This run uses the IHP SG13G2 PDK with a modified .lib file. The gates' delay, capacitance and power values were changed, so the results differ from those of the original IHP SG13G2. The other PDK files (.lef, .gds, wire RC) are unchanged.

## src/rtl/sw_pkg.sv

```systemverilog
// Shared definitions for the egress switch path: header layout, default
// length width, arbiter FSM states and port count.
package sw_pkg;

  localparam int unsigned NUM_PORTS   = 2;
  localparam int unsigned LEN_W_DEF   = 16;
  // Frame length sits in the low bits of the header word.
  localparam int unsigned HDR_LEN_LSB = 0;

  typedef enum logic [1:0] {
    IDLE = 2'd0,
    READ = 2'd1,
    LOAD = 2'd2,
    SEND = 2'd3
  } state_t;

endpackage

```

## src/rtl/rr_arb2.sv

```systemverilog
// Two-request round-robin arbiter. Grant is combinational from the current
// requests and the remembered last winner; the winner is recorded only when
// the owner of the port signals completion through the update strobe.
module rr_arb2 (
  input  logic       clk,
  input  logic       resetN,
  input  logic       req0,
  input  logic       req1,
  input  logic       update,
  input  logic       upd_port,
  output logic [1:0] gnt
);

  // 0 = port 0 won last, 1 = port 1 won last
  logic last_gnt;

  // Remember the port that just finished so a tie favours the other one.
  always_ff @(posedge clk or negedge resetN) begin
    if (!resetN) begin
      last_gnt <= 1'b1;
    end else if (update) begin
      last_gnt <= upd_port;
    end
  end

  // One-hot grant: a lone requester wins, a tie goes to the port not served last.
  always_comb begin
    gnt = '0;
    if (req0 && req1) begin
      gnt = last_gnt ? 2'b01 : 2'b10;
    end else if (req0) begin
      gnt = 2'b01;
    end else if (req1) begin
      gnt = 2'b10;
    end
  end

endmodule

```

## src/rtl/egress_arbiter.sv

```systemverilog
// Merges frames from two ingress FIFOs onto one egress stream. A port is
// granted for a whole frame; each word takes a READ / LOAD / SEND pass, so
// the output carries at most one word every three cycles.
module egress_arbiter
  import sw_pkg::*;
#(
  parameter int unsigned LEN_W = LEN_W_DEF
) (
  input  logic        clk,
  input  logic        resetN,
  input  logic        empty0,
  input  logic        empty1,
  input  logic [31:0] dout0,
  input  logic [31:0] dout1,
  output logic        rd_en0,
  output logic        rd_en1,
  output logic [31:0] out_data,
  output logic        out_valid,
  input  logic        out_ready,
  output logic        out_sof,
  output logic        out_eof,
  output logic [15:0] frames_sent
);

  state_t           state;
  state_t           state_nxt;
  logic             gsel;        // granted port for the current frame
  logic [1:0]       arb_gnt;
  logic             frame_done;
  logic [LEN_W-1:0] remaining;   // words still to send after the one in SEND
  logic             sof_q;       // word in flight is the header
  logic             g_empty;
  logic [31:0]      g_dout;
  logic [LEN_W-1:0] hdr_len;

  assign g_empty = gsel ? empty1 : empty0;
  assign g_dout  = gsel ? dout1  : dout0;
  assign hdr_len = g_dout[HDR_LEN_LSB +: LEN_W];

  rr_arb2 u_arb (
    .clk      (clk),
    .resetN   (resetN),
    .req0     (!empty0),
    .req1     (!empty1),
    .update   (frame_done),
    .upd_port (gsel),
    .gnt      (arb_gnt)
  );

  // FSM state register.
  always_ff @(posedge clk or negedge resetN) begin
    if (!resetN) begin
      state <= IDLE;
    end else begin
      state <= state_nxt;
    end
  end

  // Next state and read strobes; a read is issued only when the granted FIFO has data.
  always_comb begin
    state_nxt  = state;
    rd_en0     = 1'b0;
    rd_en1     = 1'b0;
    frame_done = 1'b0;
    case (state)
      IDLE: begin
        if (|arb_gnt) begin
          state_nxt = READ;
        end
      end
      READ: begin
        if (!g_empty) begin
          rd_en0    = !gsel;
          rd_en1    = gsel;
          state_nxt = LOAD;
        end
      end
      LOAD: begin
        state_nxt = SEND;
      end
      SEND: begin
        if (out_ready) begin
          if (remaining == '0) begin
            frame_done = 1'b1;
            state_nxt  = IDLE;
          end else begin
            state_nxt = READ;
          end
        end
      end
      default: state_nxt = IDLE;
    endcase
  end

  // Grant latch, word counter, output word register and frame counter.
  always_ff @(posedge clk or negedge resetN) begin
    if (!resetN) begin
      gsel        <= 1'b0;
      sof_q       <= 1'b0;
      remaining   <= '0;
      out_data    <= '0;
      frames_sent <= '0;
    end else begin
      case (state)
        IDLE: begin
          if (|arb_gnt) begin
            gsel  <= arb_gnt[1];
            sof_q <= 1'b1;
          end
        end
        LOAD: begin
          out_data <= g_dout;
          if (sof_q) begin
            // a zero length field still describes a header-only frame
            remaining <= (hdr_len == '0) ? '0 : hdr_len - LEN_W'(1);
          end else begin
            remaining <= remaining - LEN_W'(1);
          end
        end
        SEND: begin
          if (out_ready) begin
            sof_q <= 1'b0;
          end
          if (frame_done) begin
            frames_sent <= frames_sent + 16'd1;
          end
        end
        default: ;
      endcase
    end
  end

  assign out_valid = (state == SEND);
  assign out_sof   = out_valid && sof_q;
  assign out_eof   = out_valid && (remaining == '0);

endmodule

```

## config.mk

```make
export PLATFORM = ihp-sg13g2
export DESIGN_NAME = egress_arbiter
export DESIGN_NICKNAME = d
export VERILOG_FILES = /design/src/rtl/sw_pkg.sv /design/src/rtl/rr_arb2.sv /design/src/rtl/egress_arbiter.sv
export SDC_FILE = /design/constraint.sdc
export NUM_CORES = 1
export LEC_CHECK = 0
export BUFFER_PORTS_ARGS = -buffer_cell sg13g2_buf_2
export CAP_MARGIN = 20
export CORE_MARGIN = 24
export CORE_UTILIZATION = 49
export DETAILED_ROUTE_END_ITERATION = 6
export GPL_ROUTABILITY_DRIVEN = 0
export LIB_FILES = /design/modified/sg13g2_stdcell_typ_1p20V_25C.lib
export PLACE_DENSITY = 0.86
export SYNTH_ARGS = -nofsm -noshare
export SYNTH_HDL_FRONTEND = slang
export SYNTH_SLANG_ARGS = --single-unit
export TNS_END_PERCENT = 30
```

## constraint.sdc

```tcl
create_clock -name clk -period 2.13 [get_ports clk]
set_input_delay 0.3195 -clock clk [delete_from_list [all_inputs] [get_ports clk]]
set_output_delay 0.3195 -clock clk [all_outputs]
set_load 0.005 [all_outputs]
```

## ihp-sg13g2_excerpts/config.mk

```make
# From ihp-sg13g2/config.mk (excerpt)
# The design's config.mk overrides what is set with ?=.
export DONT_USE_CELLS += \
sg13g2_lgcp_1 \
sg13g2_sighold \
sg13g2_slgcp_1 \
sg13g2_dfrbp_2
export IO_PLACER_V ?= Metal2
export IO_PLACER_H ?= Metal3
export MIN_ROUTING_LAYER    ?= Metal2
export MAX_ROUTING_LAYER    ?= Metal5
```

## ihp-sg13g2_excerpts/tech.lef

```lef
# From ihp-sg13g2/lef/sg13g2_tech.lef (excerpt)
LAYER Metal1
  TYPE ROUTING ;
  DIRECTION HORIZONTAL ;
  PITCH 0.42 ;
  WIDTH 0.16 ;
END Metal1
LAYER Metal2
  TYPE ROUTING ;
  DIRECTION VERTICAL ;
  PITCH 0.48 ;
  WIDTH 0.20 ;
END Metal2
LAYER Metal3
  TYPE ROUTING ;
  DIRECTION HORIZONTAL ;
  PITCH 0.42 ;
  WIDTH 0.20 ;
END Metal3
LAYER Metal4
  TYPE ROUTING ;
  DIRECTION VERTICAL ;
  PITCH 0.48 ;
  WIDTH 0.20 ;
END Metal4
LAYER Metal5
  TYPE ROUTING ;
  DIRECTION HORIZONTAL ;
  PITCH 0.42 ;
  WIDTH 0.20 ;
END Metal5
# From ihp-sg13g2/lef/sg13g2_stdcell.lef (excerpt)
SITE CoreSite
  CLASS CORE ;
  SIZE 0.48 BY 3.78 ;
END CoreSite
```

## ihp-sg13g2_excerpts/setRC.tcl

```tcl
# From ihp-sg13g2/setRC.tcl (excerpt)
# kohm/um and pF/um, for estimates until the routed wires are extracted.
set_layer_rc -layer Metal2 -resistance 2.53519E-03 -capacitance 1.69121E-04
set_layer_rc -layer Metal3 -resistance 1.54329E-03 -capacitance 1.82832E-04
set_layer_rc -layer Metal4 -resistance 6.31424E-04 -capacitance 1.66454E-04
set_layer_rc -layer Metal5 -resistance 6.84051E-04 -capacitance 8.57431E-05
set_wire_rc -signal -resistance 2.07259E-03 -capacitance 1.73072E-04
set_wire_rc -clock -resistance 2.48603E-03 -capacitance 1.44812E-04
```

## ihp-sg13g2_excerpts/modified/cells.lib

```liberty
/* modified .lib (not the original values) */
/* Excerpt of the modified library that the flow read. It holds, for a selection of cell families,
   the type with the most total area after synthesis of run 1. Some cells of the worst setup path
   after synthesis of run 1 are included. Delay tables are given for some arcs of that path, cut to
   the rows and columns near its slews and loads. Of an arc's conditions, only those that set its
   delay on the path are kept. The other tables are samples, cut to their first index points.
   Everything else is left out. */
/* /design/modified/sg13g2_stdcell_typ_1p20V_25C.lib (modified) */
library (sg13g2_stdcell_typ_1p20V_25C) {
  delay_model : table_lookup;
  capacitive_load_unit (1,pf);
  leakage_power_unit : "1pW";
  time_unit : "1ns";
  voltage_unit : "1V";
  nom_voltage : 1.2;
  power_lut_template (POWER_7x7ds1) {
    variable_1 : input_transition_time;
    variable_2 : total_output_net_capacitance;
  }
  lu_table_template (TIMING_DELAY_7x7ds1) {
    variable_1 : input_net_transition;
    variable_2 : total_output_net_capacitance;
  }
  power_lut_template (passive_POWER_7x1ds1) {
    variable_1 : input_transition_time;
  }
  cell (sg13g2_a21oi_1) {
    area : 9.072;
    cell_leakage_power : 274.745;
    pin (Y) {
      direction : "output";
      function : "!((A1*A2)+B1)";
      timing () {
        related_pin : "A1";
        timing_sense : negative_unate;
        timing_type : combinational;
        cell_rise (TIMING_DELAY_7x7ds1) {
          index_1 ("0.0186, 0.0966");
          index_2 ("0.001, 0.0234, 0.039");
          values ( \
            "0.0544158, 0.207295, 0.311734", \
            "0.0842714, 0.244948, 0.349878" \
          );
        }
      }
      internal_power () {
        related_pin : "B1";
        rise_power (POWER_7x7ds1) {
          index_1 ("0.0186, 0.0966");
          index_2 ("0.001, 0.0234, 0.039");
          values ( \
            "0.00149925, 0.00179838, 0.00177079", \
            "0.00145951, 0.00163201, 0.00166412" \
          );
        }
      }
    }
    pin (A1) {
      direction : "input";
      capacitance : 0.00250155;
      rise_capacitance : 0.00247831;
      fall_capacitance : 0.00252479;
    }
    pin (A2) {
      direction : "input";
      capacitance : 0.00253108;
      rise_capacitance : 0.00256953;
      fall_capacitance : 0.00249262;
    }
    pin (B1) {
      direction : "input";
      capacitance : 0.00238898;
      rise_capacitance : 0.0024475;
      fall_capacitance : 0.00233047;
    }
  }
  cell (sg13g2_and2_1) {
    area : 9.072;
    cell_leakage_power : 295.862;
    pin (X) {
      direction : "output";
      function : "(A*B)";
    }
    pin (A) {
      direction : "input";
      capacitance : 0.00211032;
      rise_capacitance : 0.00211183;
      fall_capacitance : 0.00210881;
    }
    pin (B) {
      direction : "input";
      capacitance : 0.00210498;
      rise_capacitance : 0.00214928;
      fall_capacitance : 0.00206067;
    }
  }
  cell (sg13g2_and4_1) {
    area : 14.5152;
    pin (X) {
      direction : "output";
      function : "(A*B*C*D)";
      timing () {
        related_pin : "D";
        timing_sense : positive_unate;
        timing_type : combinational;
        cell_rise (TIMING_DELAY_7x7ds1) {
          index_1 ("0.174, 0.3294, 0.6408");
          index_2 ("0.001, 0.0234, 0.039");
          values ( \
            "0.28222, 0.408633, 0.476716", \
            "0.329561, 0.460039, 0.529319", \
            "0.400272, 0.538017, 0.609055" \
          );
        }
      }
    }
    pin (A) {
      direction : "input";
      capacitance : 0.00196691;
      rise_capacitance : 0.00195581;
      fall_capacitance : 0.00197801;
    }
    pin (B) {
      direction : "input";
      capacitance : 0.00207151;
      rise_capacitance : 0.00210012;
      fall_capacitance : 0.00204289;
    }
    pin (C) {
      direction : "input";
      capacitance : 0.00206769;
      rise_capacitance : 0.00210403;
      fall_capacitance : 0.00203135;
    }
    pin (D) {
      direction : "input";
      capacitance : 0.00207429;
      rise_capacitance : 0.00211847;
      fall_capacitance : 0.00203011;
    }
  }
  cell (sg13g2_buf_1) {
    area : 7.2576;
    cell_leakage_power : 232.769;
    pin (X) {
      direction : "output";
      function : "A";
    }
    pin (A) {
      direction : "input";
      capacitance : 0.00172018;
      rise_capacitance : 0.00174247;
      fall_capacitance : 0.00169788;
    }
  }
  cell (sg13g2_buf_16) {
    area : 45.36;
    pin (X) {
      direction : "output";
      function : "A";
      timing () {
        related_pin : "A";
        timing_sense : positive_unate;
        timing_type : combinational;
        cell_fall (TIMING_DELAY_7x7ds1) {
          index_1 ("0.0186, 0.0966, 0.174");
          index_2 ("0.001, 0.3744");
          values ( \
            "0.096578, 0.198227", \
            "0.15324, 0.256869", \
            "0.190861, 0.297614" \
          );
        }
      }
    }
    pin (A) {
      direction : "input";
      capacitance : 0.0129579;
      rise_capacitance : 0.0131752;
      fall_capacitance : 0.0127406;
    }
  }
  cell (sg13g2_dfrbpq_1) {
    area : 48.9888;
    cell_leakage_power : 694.302;
    pin (Q) {
      direction : "output";
      function : "IQ";
      timing () {
        related_pin : "CLK";
        timing_sense : non_unate;
        timing_type : rising_edge;
        cell_fall (TIMING_DELAY_7x7ds1) {
          index_1 ("0.0186, 0.0966, 0.174");
          index_2 ("0.001, 0.0234");
          values ( \
            "0.202113, 0.273945", \
            "0.251381, 0.323377", \
            "0.284502, 0.35646" \
          );
        }
      }
    }
    pin (CLK) {
      direction : "input";
      capacitance : 0.00238192;
      rise_capacitance : 0.00255364;
      fall_capacitance : 0.00218159;
      internal_power () {
        rise_power (passive_POWER_7x1ds1) {
          index_1 ("0.0186, 0.0966, 0.174");
          values ( \
            "0.0123724, 0.0119398, 0.0119693" \
          );
        }
      }
    }
    pin (D) {
      direction : "input";
      capacitance : 0.00122087;
      rise_capacitance : 0.0012122;
      fall_capacitance : 0.00122956;
    }
    pin (RESET_B) {
      direction : "input";
      capacitance : 0.00437453;
      rise_capacitance : 0.00438307;
      fall_capacitance : 0.00436741;
    }
    ff (IQ,IQN) {
      clear : "RESET_B'";
      clocked_on : "CLK";
      next_state : "D";
    }
  }
  cell (sg13g2_inv_1) {
    area : 5.4432;
    cell_leakage_power : 119.076;
    pin (Y) {
      direction : "output";
      function : "!(A)";
      timing () {
        related_pin : "A";
        timing_sense : negative_unate;
        timing_type : combinational;
        cell_rise (TIMING_DELAY_7x7ds1) {
          index_1 ("0.0186, 0.0966");
          index_2 ("0.001, 0.0234");
          values ( \
            "0.0277623, 0.114611", \
            "0.0537751, 0.171962" \
          );
        }
      }
    }
    pin (A) {
      direction : "input";
      capacitance : 0.00226529;
      rise_capacitance : 0.00230617;
      fall_capacitance : 0.00222441;
    }
  }
  cell (sg13g2_mux2_1) {
    area : 18.144;
    cell_leakage_power : 315.314;
    pin (X) {
      direction : "output";
      function : "(!S*A0)+(S*A1)";
      timing () {
        related_pin : "A0";
        timing_sense : positive_unate;
        timing_type : combinational;
        cell_rise (TIMING_DELAY_7x7ds1) {
          index_1 ("0.0186, 0.0966, 0.174");
          index_2 ("0.001, 0.0234, 0.039");
          values ( \
            "0.128308, 0.243, 0.315092", \
            "0.185985, 0.301217, 0.373466", \
            "0.225233, 0.341916, 0.414397" \
          );
        }
      }
    }
    pin (A0) {
      direction : "input";
      capacitance : 0.00272494;
      rise_capacitance : 0.00276655;
      fall_capacitance : 0.00268332;
    }
    pin (A1) {
      direction : "input";
      capacitance : 0.00282692;
      rise_capacitance : 0.00286836;
      fall_capacitance : 0.00278547;
    }
    pin (S) {
      direction : "input";
      capacitance : 0.0049493;
      rise_capacitance : 0.00499466;
      fall_capacitance : 0.00490395;
    }
  }
  cell (sg13g2_nand2_1) {
    area : 7.2576;
    cell_leakage_power : 168.991;
    pin (Y) {
      direction : "output";
      function : "!(A*B)";
    }
    pin (A) {
      direction : "input";
      capacitance : 0.00256848;
      rise_capacitance : 0.0026056;
      fall_capacitance : 0.00253136;
    }
    pin (B) {
      direction : "input";
      capacitance : 0.00265053;
      rise_capacitance : 0.00275547;
      fall_capacitance : 0.00254558;
    }
  }
  cell (sg13g2_nand4_1) {
    area : 10.8864;
    pin (Y) {
      direction : "output";
      function : "!(A*B*C*D)";
      timing () {
        related_pin : "D";
        timing_sense : negative_unate;
        timing_type : combinational;
        cell_fall (TIMING_DELAY_7x7ds1) {
          index_1 ("0.0186, 0.0966");
          index_2 ("0.001, 0.0234");
          values ( \
            "0.0862746, 0.271326", \
            "0.113146, 0.301584" \
          );
        }
      }
    }
    pin (A) {
      direction : "input";
      capacitance : 0.00255522;
      rise_capacitance : 0.0025832;
      fall_capacitance : 0.00252723;
    }
    pin (B) {
      direction : "input";
      capacitance : 0.0026792;
      rise_capacitance : 0.00276521;
      fall_capacitance : 0.00259318;
    }
    pin (C) {
      direction : "input";
      capacitance : 0.00269587;
      rise_capacitance : 0.00279319;
      fall_capacitance : 0.00259855;
    }
    pin (D) {
      direction : "input";
      capacitance : 0.00266941;
      rise_capacitance : 0.00277793;
      fall_capacitance : 0.0025609;
    }
  }
  cell (sg13g2_nor2_1) {
    area : 7.2576;
    cell_leakage_power : 116.922;
    pin (Y) {
      direction : "output";
      function : "!(A+B)";
    }
    pin (A) {
      direction : "input";
      capacitance : 0.00261498;
      rise_capacitance : 0.00259047;
      fall_capacitance : 0.00263949;
    }
    pin (B) {
      direction : "input";
      capacitance : 0.00251039;
      rise_capacitance : 0.00257378;
      fall_capacitance : 0.00244699;
    }
  }
  cell (sg13g2_nor4_2) {
    area : 21.7728;
    pin (Y) {
      direction : "output";
      function : "!(A+B+C+D)";
      timing () {
        related_pin : "B";
        timing_sense : negative_unate;
        timing_type : combinational;
        cell_rise (TIMING_DELAY_7x7ds1) {
          index_1 ("0.0186, 0.0966, 0.174");
          index_2 ("0.001, 0.0468");
          values ( \
            "0.171307, 0.613746", \
            "0.212153, 0.656732", \
            "0.238737, 0.690919" \
          );
        }
      }
    }
    pin (A) {
      direction : "input";
      capacitance : 0.00495264;
      rise_capacitance : 0.00489542;
      fall_capacitance : 0.00500984;
    }
    pin (B) {
      direction : "input";
      capacitance : 0.00491676;
      rise_capacitance : 0.00490184;
      fall_capacitance : 0.00493167;
    }
    pin (C) {
      direction : "input";
      capacitance : 0.00487797;
      rise_capacitance : 0.00490213;
      fall_capacitance : 0.00485381;
    }
    pin (D) {
      direction : "input";
      capacitance : 0.00475921;
      rise_capacitance : 0.00491806;
      fall_capacitance : 0.00460036;
    }
  }
  cell (sg13g2_o21ai_1) {
    area : 9.072;
    cell_leakage_power : 281.141;
    pin (Y) {
      direction : "output";
      function : "!((A1+A2)*B1)";
      timing () {
        related_pin : "A1";
        timing_sense : negative_unate;
        timing_type : combinational;
        cell_rise (TIMING_DELAY_7x7ds1) {
          index_1 ("0.0186, 0.0966");
          index_2 ("0.001, 0.0234, 0.039");
          values ( \
            "0.0868939, 0.290715, 0.430279", \
            "0.123953, 0.332842, 0.472774" \
          );
        }
      }
      internal_power () {
        related_pin : "B1";
        rise_power (POWER_7x7ds1) {
          index_1 ("0.0186, 0.0966");
          index_2 ("0.001, 0.0234, 0.039");
          values ( \
            "0.00113925, 0.00148473, 0.0014796", \
            "0.00103608, 0.00132595, 0.00135217" \
          );
        }
      }
    }
    pin (A1) {
      direction : "input";
      capacitance : 0.0030344;
      rise_capacitance : 0.00311776;
      fall_capacitance : 0.00295103;
    }
    pin (A2) {
      direction : "input";
      capacitance : 0.00300654;
      rise_capacitance : 0.00317479;
      fall_capacitance : 0.00283829;
    }
    pin (B1) {
      direction : "input";
      capacitance : 0.00288867;
      rise_capacitance : 0.00296966;
      fall_capacitance : 0.00280768;
    }
  }
  cell (sg13g2_or3_1) {
    area : 12.7008;
    cell_leakage_power : 180.446;
    pin (X) {
      direction : "output";
      function : "(A+B+C)";
      timing () {
        related_pin : "A";
        timing_sense : positive_unate;
        timing_type : combinational;
        cell_rise (TIMING_DELAY_7x7ds1) {
          index_1 ("0.0186, 0.0966");
          index_2 ("0.001, 0.0234");
          values ( \
            "0.0684298, 0.140129", \
            "0.111769, 0.183886" \
          );
        }
      }
    }
    pin (A) {
      direction : "input";
      capacitance : 0.00256829;
      rise_capacitance : 0.00257876;
      fall_capacitance : 0.00255782;
    }
    pin (B) {
      direction : "input";
      capacitance : 0.00250235;
      rise_capacitance : 0.00253874;
      fall_capacitance : 0.00246597;
    }
    pin (C) {
      direction : "input";
      capacitance : 0.00237905;
      rise_capacitance : 0.0024744;
      fall_capacitance : 0.00228371;
    }
  }
  cell (sg13g2_xnor2_1) {
    area : 14.5152;
    cell_leakage_power : 294.098;
    pin (Y) {
      direction : "output";
      function : "!(A^B)";
      timing () {
        related_pin : "B";
        timing_sense : positive_unate;
        timing_type : combinational;
        when : "A";
        cell_fall (TIMING_DELAY_7x7ds1) {
          index_1 ("0.0966, 0.174, 0.3294");
          index_2 ("0.001, 0.0234");
          values ( \
            "0.146581, 0.278646", \
            "0.175895, 0.309591", \
            "0.217923, 0.35534" \
          );
        }
      }
    }
    pin (A) {
      direction : "input";
      capacitance : 0.00539692;
      rise_capacitance : 0.00542878;
      fall_capacitance : 0.00536506;
    }
    pin (B) {
      direction : "input";
      capacitance : 0.00488478;
      rise_capacitance : 0.00490523;
      fall_capacitance : 0.00486433;
    }
  }
}
```

(results with the modified .lib)
== Yosys cells after proc, flatten, opt, wreduce, memory -nomap -nowiden ==
Cells that the tools add are included.

* Flip-flop bits (word level): 69
* Word-level logic and storage cells: 54
* Memory bits (read-only): 0
* Memory bits (writable): 0
* Memories: 0
* Bits in latches: 0
* Output and inout port bits: 53
* Input port bits: 69

* $mul: 0
* Reduce and logical (&&, ||, !) cells: 15
* Muxes and demuxes: 23
* Order comparisons: 0
* Eq/ne operators: 6
* Add/sub/neg operators: 3
* Divide/modulo/power cells: 0
* Shifts and indexed selects: 0
* Bitwise logic cells: 0

{| class="wikitable"
|+ Operators with widths
! cell !! number
|-
| zero test 16 bit || 2
|-
| 2-to-1 mux 16 bit || 2
|-
| 2-to-1 mux 32 bit || 1
|-
| subtractor 16 x 1 -> 16 bit, second input constant || 2
|-
| adder 16 x 1 -> 16 bit, second input constant || 1
|-
| 2-to-1 mux 2 bit || 7
|-
| 2-to-1 mux 1 bit || 11
|-
| one-hot mux 2 bit (4 select lines) || 1
|-
| AND reduction 3 bit || 2
|-
| == test 2 bit, second input constant || 2
|-
| inequality test 2 bit, second input constant || 2
|-
| AND reduction 2 bit || 2
|-
| logical AND 1 bit || 3
|-
| zero test 1 bit || 3
|-
| == test 2 x 1 -> 1 bit, second input constant || 1
|-
| zero test 2 bit || 1
|-
| inequality test 2 x 1 -> 1 bit, second input constant || 1
|-
| one-hot mux 1 bit (2 select lines) || 1
|-
| nonzero test 2 bit || 1
|-
| OR reduction 2 bit || 1
|}

== Logic depth before layout (Yosys ltp) ==
Gate-level depths: netlist of run 1.

* Depth in word-level cells: 6
* Depth in mapped cells: 10
* Depth with buffers taken out: 6

== By module ==
A second synthesis of run 1 with hierarchy kept.

* Cell total of the unflattened synthesis: 429
* Area total of the unflattened synthesis: 7084.7 µm²

{| class="wikitable"
|+ Modules (own cells, without submodules)
! module !! area an instance (µm²) !! times used !! sequential area each (µm²) !! cells each
|-
| egress_arbiter || 6986.8 || 1 || 3331.2 || 422
|-
| rr_arb2 || 98.0 || 1 || 49.0 || 7
|}

== Worst setup path after synthesis of run 1 ==
No wires, ideal clock.

* Kind: flip-flop to flip-flop
* Start: register remaining[1]
* End: register frames_sent[11]
* Path buffers: 2
* Setup time: 168 ps
* Slack: -112 ps
* Data required time: 1962 ps
* Clock period less this slack: 2242 ps
* Data arrival time: 2073 ps
* Cell stages (with the launch flop): 9
* Cells stage by stage: dfrbpq_1 > buf_16 > nor4_2 > nand2_2 > nor4_2 > and4_1 > buf_8 > nand4_1 > xnor2_1

* Word-level cells in the longest chain between the ends: 5

{| class="wikitable"
|+ Ends and longest elaborated chain
! what !! line !! RTL
|-
| start, declared || egress_arbiter.sv:30 || <nowiki>logic [LEN_W-1:0] remaining;</nowiki>
|-
| start signal, assigned || egress_arbiter.sv:115 || <nowiki>remaining <= (hdr_len == '0) ? '0 : hdr_len - LEN_W'(1);</nowiki>
|-
| start signal, assigned || egress_arbiter.sv:117 || <nowiki>remaining <= remaining - LEN_W'(1);</nowiki>
|-
| zero test 16 bit || egress_arbiter.sv:83 || <nowiki>if (remaining == '0) begin</nowiki>
|-
| 2-to-1 mux 1 bit || egress_arbiter.sv:83 ||
|-
| 2-to-1 mux 1 bit || egress_arbiter.sv:82 || <nowiki>if (out_ready) begin</nowiki>
|-
| 2-to-1 mux 1 bit || egress_arbiter.sv:65 || <nowiki>case (state)</nowiki>
|-
| AND reduction 2 bit (no source line) || -- ||
|-
| end signal, assigned || egress_arbiter.sv:125 || <nowiki>frames_sent <= frames_sent + 16'd1;</nowiki>
|-
| end, declared || egress_arbiter.sv:22 || <nowiki>output logic [15:0] frames_sent</nowiki>
|}

No other way between the ends.
A chain may end at the register's enable or synchronous reset.

== Final worst setup path of run 1 ==
* Start: register gsel
* End: register remaining[10]

* Word-level cells in the longest chain between the ends: 4
* Elaborated cells on any way between the ends: 5
* Classes of those cells: add/sub: 1; mux: 3; reduce/logical: 1

{| class="wikitable"
|+ Ends and longest elaborated chain
! what !! line !! RTL
|-
| start, declared || egress_arbiter.sv:27 || <nowiki>logic gsel;</nowiki>
|-
| start signal, assigned || egress_arbiter.sv:107 || <nowiki>gsel <= arb_gnt[1];</nowiki>
|-
| 2-to-1 mux 32 bit * || egress_arbiter.sv:37 || <nowiki>assign g_dout = gsel ? dout1 : dout0;</nowiki>
|-
| subtractor 16 x 1 -> 16 bit / zero test 16 bit (equally long branches) || egress_arbiter.sv:115 ||
|-
| 2-to-1 mux 16 bit * || egress_arbiter.sv:115 ||
|-
| 2-to-1 mux 16 bit * || egress_arbiter.sv:113 || <nowiki>if (sof_q) begin</nowiki>
|}

Every way passes the cells marked *; elsewhere a longest branch is shown, timed or not.

== Use of the excerpt's cells after synthesis of run 1 ==
{| class="wikitable"
|+ Instances and area
! cell !! number !! area (µm²)
|-
| dfrbpq_1 || 69 || 3380.2
|-
| o21ai_1 || 49 || 444.5
|-
| a21oi_1 || 43 || 390.1
|-
| nand2_1 || 49 || 355.6
|-
| xnor2_1 || 23 || 333.8
|-
| mux2_1 || 15 || 272.2
|-
| and2_1 || 29 || 263.1
|-
| buf_1 || 28 || 203.2
|-
| nor2_1 || 28 || 203.2
|-
| nand4_1 || 8 || 87.1
|-
| inv_1 || 13 || 70.8
|-
| and4_1 || 4 || 58.1
|-
| buf_16 || 1 || 45.4
|-
| nor4_2 || 2 || 43.5
|-
| or3_1 || 3 || 38.1
|-
| other types (15) || 100 || 1124.4
|-
| all cells || 464 || 7313.3
|}

== Slew, load and delay along the worst setup path after synthesis of run 1 ==
No wires, ideal clock.

* Kind: flip-flop to flip-flop
* Clock arrival at the launching flip-flop: 0.0000 ns

{| class="wikitable"
|+ Arc by arc
! cell !! arc !! edges !! input slew (ns) !! fanout !! load (pF) !! arc delay (ns)
|-
| dfrbpq_1 || CLK->Q || rise->fall || 0.0000 || 1 || 0.0127 || 0.2280
|-
| buf_16 || A->X || fall->fall || 0.0631 || 6 || 0.0179 || 0.1335
|-
| nor4_2 || A->Y || fall->rise || 0.0320 || 6 || 0.0181 || 0.3511
|-
| nand2_2 || A->Y || rise->fall || 0.3424 || 6 || 0.0174 || 0.1505
|-
| nor4_2 || B->Y || fall->rise || 0.1180 || 7 || 0.0209 || 0.4139
|-
| and4_1 || D->X || rise->rise || 0.3851 || 1 || 0.0066 || 0.3753
|-
| buf_8 || A->X || rise->rise || 0.0854 || 6 || 0.0188 || 0.1458
|-
| nand4_1 || D->Y || rise->fall || 0.0398 || 1 || 0.0049 || 0.1257
|-
| xnor2_1 || B->Y || fall->fall || 0.1006 || 1 || 0.0012 || 0.1495
|}

* Data arrival time: 2.0733 ns
* Data required time: 1.9617 ns
* Slack: -0.1116 ns

(results with the modified .lib)
==> out/qor.yml, run 1 <==
track_usage: 0.0833
max-slew-margin-rel: 0.801
stdcell_area_um2: 9180
dpl-instance-area_um2: 8540
htree_levels: 4
rows: 31
hold_violations: 0
diodes: 0
synthCells: 464
startpoint: "gsel"
p_leak_nw: 516
numCtsBuffers: 17
path_clk_slew_ps: 60
rsz0062_at_grt: "yes"
drtAntennaViolNets: 0
syn_area_um2: 7310
die_h_um: 170
start_util: 0.512
worstPathMaxFanout: 7
fin_crit_ps: 2140
start_kind: "register"
drtPass1Iterations: 4
grt_pass1_vias: 4059
yosysSeqAreaShare: 0.462
wl_um: 18100
synth_warnings: 1
hold_path_class: "in2reg"
cts-hold-fix-buffers: 0
cp_slowest_cell: "and4_2"
dieWidth_um: 170
path_common_cell: "buf_2"
drv_fanout: 1
via_count: 4041
synth_seq_cells: 69
finalSetupViolCount: 1
antenna_found_initial: 0
nWellTaps: 0
grt_pass1_wl_um: 27300
clock-sinks: 69
dp_cells: 615
instances_no_fill: 651
drc: 0
clock.fmax_mhz: 466
max_stage_delay_ps: 350
clk_latency_ps: 480
critPathKind: "reg2reg"
end_kind: "register"
powerDensity_nw_per_um2: 536
maxCapViolCount: 0
cts_tree: "done"
cts-root-buf: "buf_4"
routedWlPerCell_um: 27.8
dp_hpwl_um: 14400
worstHoldStart: "dout0[31]"
dieArea_um2: 29000
cp_data_required_time_ps: 2420
r2r_start: "gsel"
finalWorstSetupSlack_ps: -13.7
dr.first_iter.drc_count: 383
tightest_slew_ps: 498
fin_worst_skew_ps: 6.60
violations: "fanout limit, setup timing"
area_delta_synth_final_pct: 25.6
period_share: 1.01
grt_max_degree: 17
syn_nets: 533
core-area_um2: 14300
setup_tns_ps: -13.7
via_per_inst: 6.21
io_pins: 122
syn_avg_cell_area_um2: 15.8
overflow: 0
cts_buffer_depth: 2
final_nets: 711
worstPathCellList: "buf_2, nor3_1, a21o_1, and4_2, buf_2, nand3_1, buf_8, nand2_1, o21ai_1"
report.final.slew_viol_count: 0
port_buffers: 121
ys.flop_type: "dfrbpq_1"
drive_gt1_frac: 0.257
cp.arrival_ps: 2440
ir_drop_uv: 7710
status: "finished, violations left"
synth.distinct_cells: 30
per-stage QoR:
stage	power, mW	hold WS (ps)	setup WS [ps]	utilization
2_1_floorplan	3.59	336	-16.3	-
3_3_place_gp	4.07	345	89.3	0.598
3_5_place_dp	4.14	351	-25.7	0.598
4_1_cts	4.88	92.7	21.4	0.633
5_1_grt	5.21	80.7	-122	0.643
6_report	4.92	112	-13.7	0.643
where the power goes:
group,internal [mW],switching [mW]
clock network,0.374,0.332
logic,0.562,0.841
registers,2.63,0.187
total,3.56,1.36
registers in the layout, summed over array words and instances (netlist names):
name / count
out_data: 32
frames_sent: 16
remaining: 16
state: 2
gsel: 1
sof_q: 1
u_arb.last_gnt: 1
path summary, 6_finish.rpt:
check,slack [ps],cells after the start,endpoint
max reg2reg,-10,9,remaining[10]
min,110,3,out_data[31]
max,-10,9,remaining[10]
min reg2reg,360,2,out_data[29]
min in group asynchronous,160,1,out_data[12]
max in group asynchronous,1190,3,out_data[2]
critical path: cells and delay by family (launching register included):
family	cells	cell delay, ps
AOI/OAI and AO/OA	2	270
buffers and inverters	3	560
DFF	1	320
and+or+nand+nor	4	790
what timing repair did:
action                     CTS  global route
gates cloned                 0             0
resized for setup           10            17
pin swaps                    1             6
setup endpoints to repair   15            21
setup buffers                1             8
layout make-up:
| type | count | area, um2 |
|---|---|---|
| inverters | 13 | 72.6 |
| clock inverters | 11 | 59.9 |
| fillers | 712 | 5100 |
| flip-flops and latches | 69 | 3380 |
| repair buffers | 195 | 1710 |
| clock buffers | 17 | 392 |
| multi-input cells | 346 | 3560 |
kinds of logic after synthesis:
logic type | Yosys count | synth area share
buffers and inverters | 49 | 0.0603
AOI/OAI and AO/OA | 118 | 0.156
DFF | 69 | 0.462
and+or+nand+nor | 184 | 0.226
muxes | 15 | 0.0372
xor gates and xnor gates | 29 | 0.0576
synthesized netlist by cell type (12+ instances only):
| cell type | number | area share |
|---|---|---|
| buf_1 | 28 | 0.028 |
| and2_1 | 29 | 0.036 |
| dfrbpq_1 | 69 | 0.46 |
| o21ai_1 | 49 | 0.061 |
| nand3_1 | 13 | 0.016 |
| a21oi_1 | 43 | 0.053 |
| nand2_1 | 49 | 0.049 |
| nor4_1 | 12 | 0.018 |
| nor3_1 | 17 | 0.021 |
| inv_1 | 13 | 0.0097 |
| a22oi_1 | 14 | 0.021 |
| xnor2_1 | 23 | 0.046 |
| nor2_1 | 28 | 0.028 |
| mux2_1 | 15 | 0.037 |
cells in the final DEF, fill, tap and decap left out, drive strengths merged:
cell type / n
o21ai: 49
a221oi: 3
dfrbpq: 69
and3: 5
a22oi: 14
nand2b: 4
nand4: 8
xor2: 6
or2: 2
xnor2: 23
and2: 29
buf: 212
or4: 2
and4: 4
nor4: 14
a21o: 9
nor3: 17
or3: 3
mux2: 15
a21oi: 43
nand3: 13
nor2b: 5
inv: 24
nand2: 50
nor2: 28
layer usage:
metal / wire [um] / GRT usage / part of all wire
Metal3: 7410 / 0.124 / 0.41
Metal4: 818 / 0.00234 / 0.045
Metal5: 0 / 0 / 0
Metal2: 9880 / 0.218 / 0.55
No activity file was read; power rests on OpenSTA's default activity.
==> run 2: changes to the inputs <==
- CORE_UTILIZATION: 49 -> 54
- PLACE_DENSITY: 0.86 -> 0.89
- clock period: 2.13 -> 2.25 ns (I/O delays scaled with it)
(results with the modified .lib)
==> run 2 against run 1 <==
  * The run ends with fanout limit unresolved
  * First-iteration DRC count fell by 3.1%
  * Clock skew fell by 0.91 ps
  * Sequential cell count did not move
  * Count of clock-buffer cells in the layout did not move
  * Worst hold slack improved by 22 ps
==> out/qor.yml, run 2 (synthesis gave the netlist of run 1 again) <==
status: "finished, violations left"
violations: "fanout limit"
p_leak_nw: 437  # -15%
via_per_inst: 6.41  # +3.3%
p_clk_frac: 0.142  # about the same
dp_hpwl_um: 14200  # -0.98%
worstPathCellList: "nor3_2, buf_2, nand4_1, buf_2, nor2_2, buf_2"
nWellTaps: 0  # unchanged
power_frac_seq: 0.577  # +0.006
drv_fanout: 1  # unchanged
die_h_um: 164  # -3.4%
drc: 0  # unchanged
cts_buffer_depth: 2  # unchanged
htree_levels: 4  # unchanged
report.final.slew_viol_count: 0  # unchanged
largest_reg_flops: 32  # unchanged
maxCapViolCount: 0  # unchanged
mostFrequentLayoutCells: "128 x buf_2, 65 x dfrbpq_1, 58 x buf_1"
final_common_cell: "buf_2"
hold_path_class: "in2reg"
worstPathMaxFanout: 4  # -3
final_nets: 704  # -0.98%
critPathKind: "reg2out"
drtPass1Iterations: 4  # unchanged
routedWlPerCell_um: 28.2  # +1.3%
period_share: 0.961
p_sw_mw: 1.26  # -7.2%
top_regs: "out_data: 32 flops, frames_sent: 16 flops, remaining: 16 flops"
fin_worst_skew_ps: 5.69  # -0.914 ps
drtAntennaViolNets: 0  # unchanged
clk_latency_ps: 480  # about the same
clock.fmax_mhz: 463
cp_data_required_time_ps: 1910  # -510 ps
area_delta_synth_final_pct: 24.3
fin_crit_ps: 2160
path_clk_slew_ps: 50  # about the same
clock-sinks: 69  # unchanged
drive_gt1_frac: 0.256  # -0.000317
ir_drop_uv: 8980  # +17%
io_pins: 122  # unchanged
multiInputGateArea_um2: 3560  # -0.15%
hold_violations: 0  # unchanged
rsz0062_at_grt: "yes"
grt_pass1_vias: 4002  # -1.4%
cp.arrival_ps: 1820  # -620 ps
switching_share: 0.273  # -0.00319
cts_tree: "done"
p_total_mw: 4.62  # -6.1%
dr.first_iter.drc_count: 371  # -3.1%
end_kind: "primary output"
combPwrFrac: 0.281  # -0.004
path_common_cell: "buf_2"
core-area_um2: 13200  # -7.8%
finalSetupViolCount: 0  # -1
stdcell_area_um2: 9090  # -0.97%
start_util: 0.555  # +0.0433
via_count: 4128  # +2.2%
wl_um: 18200  # +0.22%
tightest_slew_ps: 483  # -14.5 ps
powerDensity_nw_per_um2: 508  # -5.2%
top_register: "out_data"
dieArea_um2: 27000  # -6.7%
numCtsBuffers: 17  # unchanged
max-slew-margin-rel: 0.807  # +0.00577
antenna_found_initial: 0  # unchanged
diodes: 0  # unchanged
rows: 30  # -3.2%
dpl-instance-area_um2: 8490  # -0.57%
grt_max_degree: 17  # unchanged
port_buffers: 121  # unchanged
cp_slowest_cell: "dfrbpq_1"
internal-power_mw: 3.36  # -5.7%
nFillCells: 636  # -11%
start_kind: "register"
dieWidth_um: 164  # -3.4%
cts-root-buf: "buf_4"
track_usage: 0.0897  # +0.00638
overflow: 0  # unchanged
layout.area.seq_um2: 3390  # +0.11%
grt_pass1_wl_um: 27100  # -0.90%
max_stage_delay_ps: 290  # -60 ps
run 2: changes by cell type in the layout (fill, tap and decap cells not counted), sizes merged:
cell / change
buf: -7
run 2: final timing paths:
kind / start / endpoint / slack [ps] / cells past startpoint
setup / recovery: remaining[5] / out_eof / 90 / 6
hold / removal: dout0[19] / out_data[19] / 130 / 3
min in group asynchronous: resetN / out_data[14] / 200 / 1
setup reg to reg: gsel / remaining[10] / 120 / 9
max in group asynchronous: resetN / remaining[2] / 1190 / 3
hold reg to reg: out_data[7] / out_data[7] / 370 / 2
run 2: layout make-up:
class	instances	share of cell area
Multi-Input combinational cell	346	0.391
Sequential cell	69	0.373
Timing Repair Buffer	188	0.178
Clock buffer	17	0.0431
Inverter	13	0.00838
Clock inverter	11	0.00658
run 2: power groups by stage:
| stage | logic (mW) | registers, mW | clock network [mW] |
|---|---|---|---|
| global route | 1.45 | 2.70 | 0.729 |
| global placement | 1.18 | 2.66 | 0 |
| floorplan | 0.780 | 2.62 | 0 |
| detailed placement | 1.23 | 2.68 | 0 |
| finish | 1.30 | 2.67 | 0.657 |
| CTS | 1.26 | 2.66 | 0.671 |
run 2: through the flow:
step                      hold WS [ps]   util  setup TNS, ps  instances  setup WS, ps
after floorplan                    336      -              0        464          8.42
after global placement             345  0.644              0        610           141
after detailed placement           352  0.644          -87.2        610         -34.3
after CTS                          116  0.683          -54.7        640         -54.7
after global routing              98.2  0.690          -75.7        644         -42.5
final                              134  0.690              0        644          88.6
run 2: layer usage:
layer   share of wire  routed length [um]  GRT usage
Metal5        0.00017                   3          0
Metal4          0.062                1120    0.00135
Metal3           0.43                7780      0.136
Metal2           0.51                9250      0.233
run 2: worst max-delay path: cells and delay by family (launching register included):
family | cells | cell delay, ps
DFF | 1 | 290
and+or+nand+nor | 3 | 480
buffers and inverters | 3 | 570
run 2: repair_timing:
item | in CTS | in global routing
gates resized for setup | 11 | 13
setup endpoints to repair | 7 | 17
setup buffers | 2 | 4
cloned | 0 | 0
pin swaps | 2 | 5
hold buffers | 0 | 0
==> run 3: changes to the inputs <==
- CORE_MARGIN: 24 -> not set
(results with the modified .lib)
==> run 3 against run 2 <==
  * The run still ends with fanout limit unresolved
  * First-iteration DRC count shrank 28%
  * Cell area fell by 0.84%
  * Routed wire length is 9.3% lower
  * Combinational power fell by 4%
  * Sequential cell count did not move
  * Cell count decreased by 0.62%
  * Critical endpoint is now remaining[1]
  * Largest cell class unchanged
  * Largest power group unchanged
  * Highest routed layer is now Metal4
==> out/qor.yml, run 3 (synthesis gave the netlist of run 1 again) <==
worstRegToRegCells: 8  # -1
htree_levels: 4  # unchanged
diodes: 0  # unchanged
path_clk_slew_ps: 50  # about the same
dr.first_iter.drc_count: 268  # -28%
grt_max_degree: 17  # unchanged
report.final.slew_viol_count: 0  # unchanged
instances_no_fill: 640  # -0.62%
rows: 30  # unchanged
final_nets: 700  # -0.57%
postLayoutCoreUtil: 0.687  # -0.00294
dieArea_um2: 22900  # -15%
clk_latency_ps: 490  # about the same
p_total_mw: 4.56  # -1.4%
port_buffers: 121  # unchanged
drtPass1Iterations: 4  # unchanged
via_per_inst: 6.27  # -2.2%
dp_hpwl_um: 13500  # -5.3%
r2r_start: "gsel"
grt_pass1_vias: 3915  # -2.2%
mostFrequentLayoutCells: "129 x buf_2, 69 x dfrbpq_1, 54 x buf_1"
period_share: 0.969  # +0.00819
max_stage_delay_ps: 370  # +80 ps
rsz0062_at_grt: "yes"
powerDensity_nw_per_um2: 506  # -0.55%
top_register: "out_data"
nWellTaps: 0  # unchanged
regToRegSetupSlack_ps: 70  # -50 ps
setup_tns_ps: 0  # unchanged
final_common_cell: "buf_2"
finalSetupViolCount: 0  # unchanged
crit_family: "simple AND/OR/NAND/NOR gates"
grt_pass1_wl_um: 25700  # -4.9%
drv_fanout: 1  # unchanged
wl_um: 16500  # -9.3%
multiInputGateArea_um2: 3530  # -0.87%
drtAntennaViolNets: 0  # unchanged
cp.arrival_ps: 2480  # +660 ps
end_kind: "register"
dp_cells: 607  # -0.49%
die_h_um: 151  # -7.9%
overflow: 0  # unchanged
start_kind: "register"
cts-hold-fix-buffers: 0  # unchanged
tightest_slew_ps: 467  # -16.3 ps
drive_gt1_frac: 0.247  # -0.00934
cts-root-buf: "buf_4"
worstPathMaxFanout: 8  # +4
ir_drop_uv: 8940  # -0.46%
layout.area.seq_um2: 3380  # -0.21%
worstHoldStart: "dout0[31]"
cp_slowest_cell: "and4_2"
core-area_um2: 13100  # -0.41%
numCtsBuffers: 17  # unchanged
io_pins: 122  # unchanged
worstPathCellList: "buf_1, nor4_1, a21o_1, and4_2, nand3_1, buf_2, nand2_1, a221oi_1"
drc: 0  # unchanged
maxCapViolCount: 0  # unchanged
finalWorstSetupSlack_ps: 70.2  # -18.4 ps
holdPathStages: 3  # unchanged
status: "finished, violations left"
pre_cts_ws_ps: 27.3  # +61.6 ps
track_usage: 0.0965  # +0.00681
antenna_found_initial: 0  # unchanged
start_util: 0.558  # +0.00230
r2r-end: "remaining[1]"
cts_tree: "done"
violations: "fanout limit"
largest_reg_flops: 32  # unchanged
fin_worst_skew_ps: 6.31  # +0.623 ps
routedWlPerCell_um: 25.7  # -8.7%
clock-sinks: 69  # unchanged
p_leak_nw: 445  # +1.8%
min_to: "out_data[31]"
dieWidth_um: 151  # -7.9%
hold_violations: 0  # unchanged
cp_num_buf_inv: 2  # -1
fin_crit_ps: 2180  # +18.4 ps
max-slew-margin-rel: 0.814  # +0.00652
nFillCells: 614  # -3.5%
top_regs: "out_data: 32 flops, frames_sent: 16 flops, remaining: 16 flops"
critPathKind: "reg2reg"
hold_path_class: "in2reg"
cp_data_required_time_ps: 2550  # +640 ps
via_count: 4011  # -2.8%
area_delta_synth_final_pct: 23.3
cts_buffer_depth: 2  # unchanged
clock.fmax_mhz: 459  # -0.85%
## run 3: cell count changes in the layout (fill, tap and decap cells not counted), moves of 2 or more
cell      before  now
buf_1         58   54
dfrbpq_1      65   69
nor4_1         9   11
nor4_2         5    3
dfrbpq_2       4    0
## run 3: per-layer routing
layer,vias up,global-route usage,wire (um)
Metal1,2018,-,-
Metal2,1828,0.255,8660
Metal3,165,0.143,6970
Metal4,0,0.00276,840
Metal5,-,0,0
## run 3: worst max path at each step
| stage | slack, ps | depth (start not counted) | end | from |
|---|---|---|---|---|
| global placement | 150 | 7 | remaining[14] | gsel |
| finish | 70 | 8 | remaining[1] | gsel |
| floorplan | 8 | 8 | frames_sent[11] | remaining[1] |
| detailed placement | 30 | 7 | remaining[14] | gsel |
| CTS | 6 | 6 | out_eof | remaining[1] |
| global route | -70 | 8 | remaining[1] | gsel |
## run 3: power breakdown
part / switching (mW) / total (mW) / internal [mW]
sequential: 0.163 / 2.65 / 2.48
clock: 0.304 / 0.659 / 0.354
combinational: 0.751 / 1.25 / 0.503
total: 1.22 / 4.56 / 3.34
## run 3: repair_timing
| item | CTS | global route |
|---|---|---|
| endpoints found under the setup margin | 3 | 19 |
| gates resized for setup | 3 | 12 |
| setup buffers | 1 | 4 |
| pin swaps | 0 | 2 |
## run 3: worst register-to-register path: stages (launching register included)
cell and delay, ps:
dfrbpq_1 250, buf_1 190, nor4_1 340, a21o_1 210
and4_2 370, nand3_1 260, buf_2 240, nand2_1 50
a221oi_1 90
## run 3: through the flow
| step | instance area, um2 | hold WS [ps] |
|---|---|---|
| 4_1_cts | 8940 | 117 |
| 3_3_place_gp | 8470 | 346 |
| 5_1_grt | 9020 | 105 |
| 3_5_place_dp | 8470 | 356 |
| 2_1_floorplan | 7310 | 336 |
| 6_report | 9020 | 137 |
## run 3: area by class of cell
cell class                 count  area share
multi-input combinational    346       0.391
clock buffer                  17      0.0435
sequential                    69       0.375
timing repair buffer         184       0.176
inverter                      13     0.00805
clock inverter                11     0.00664
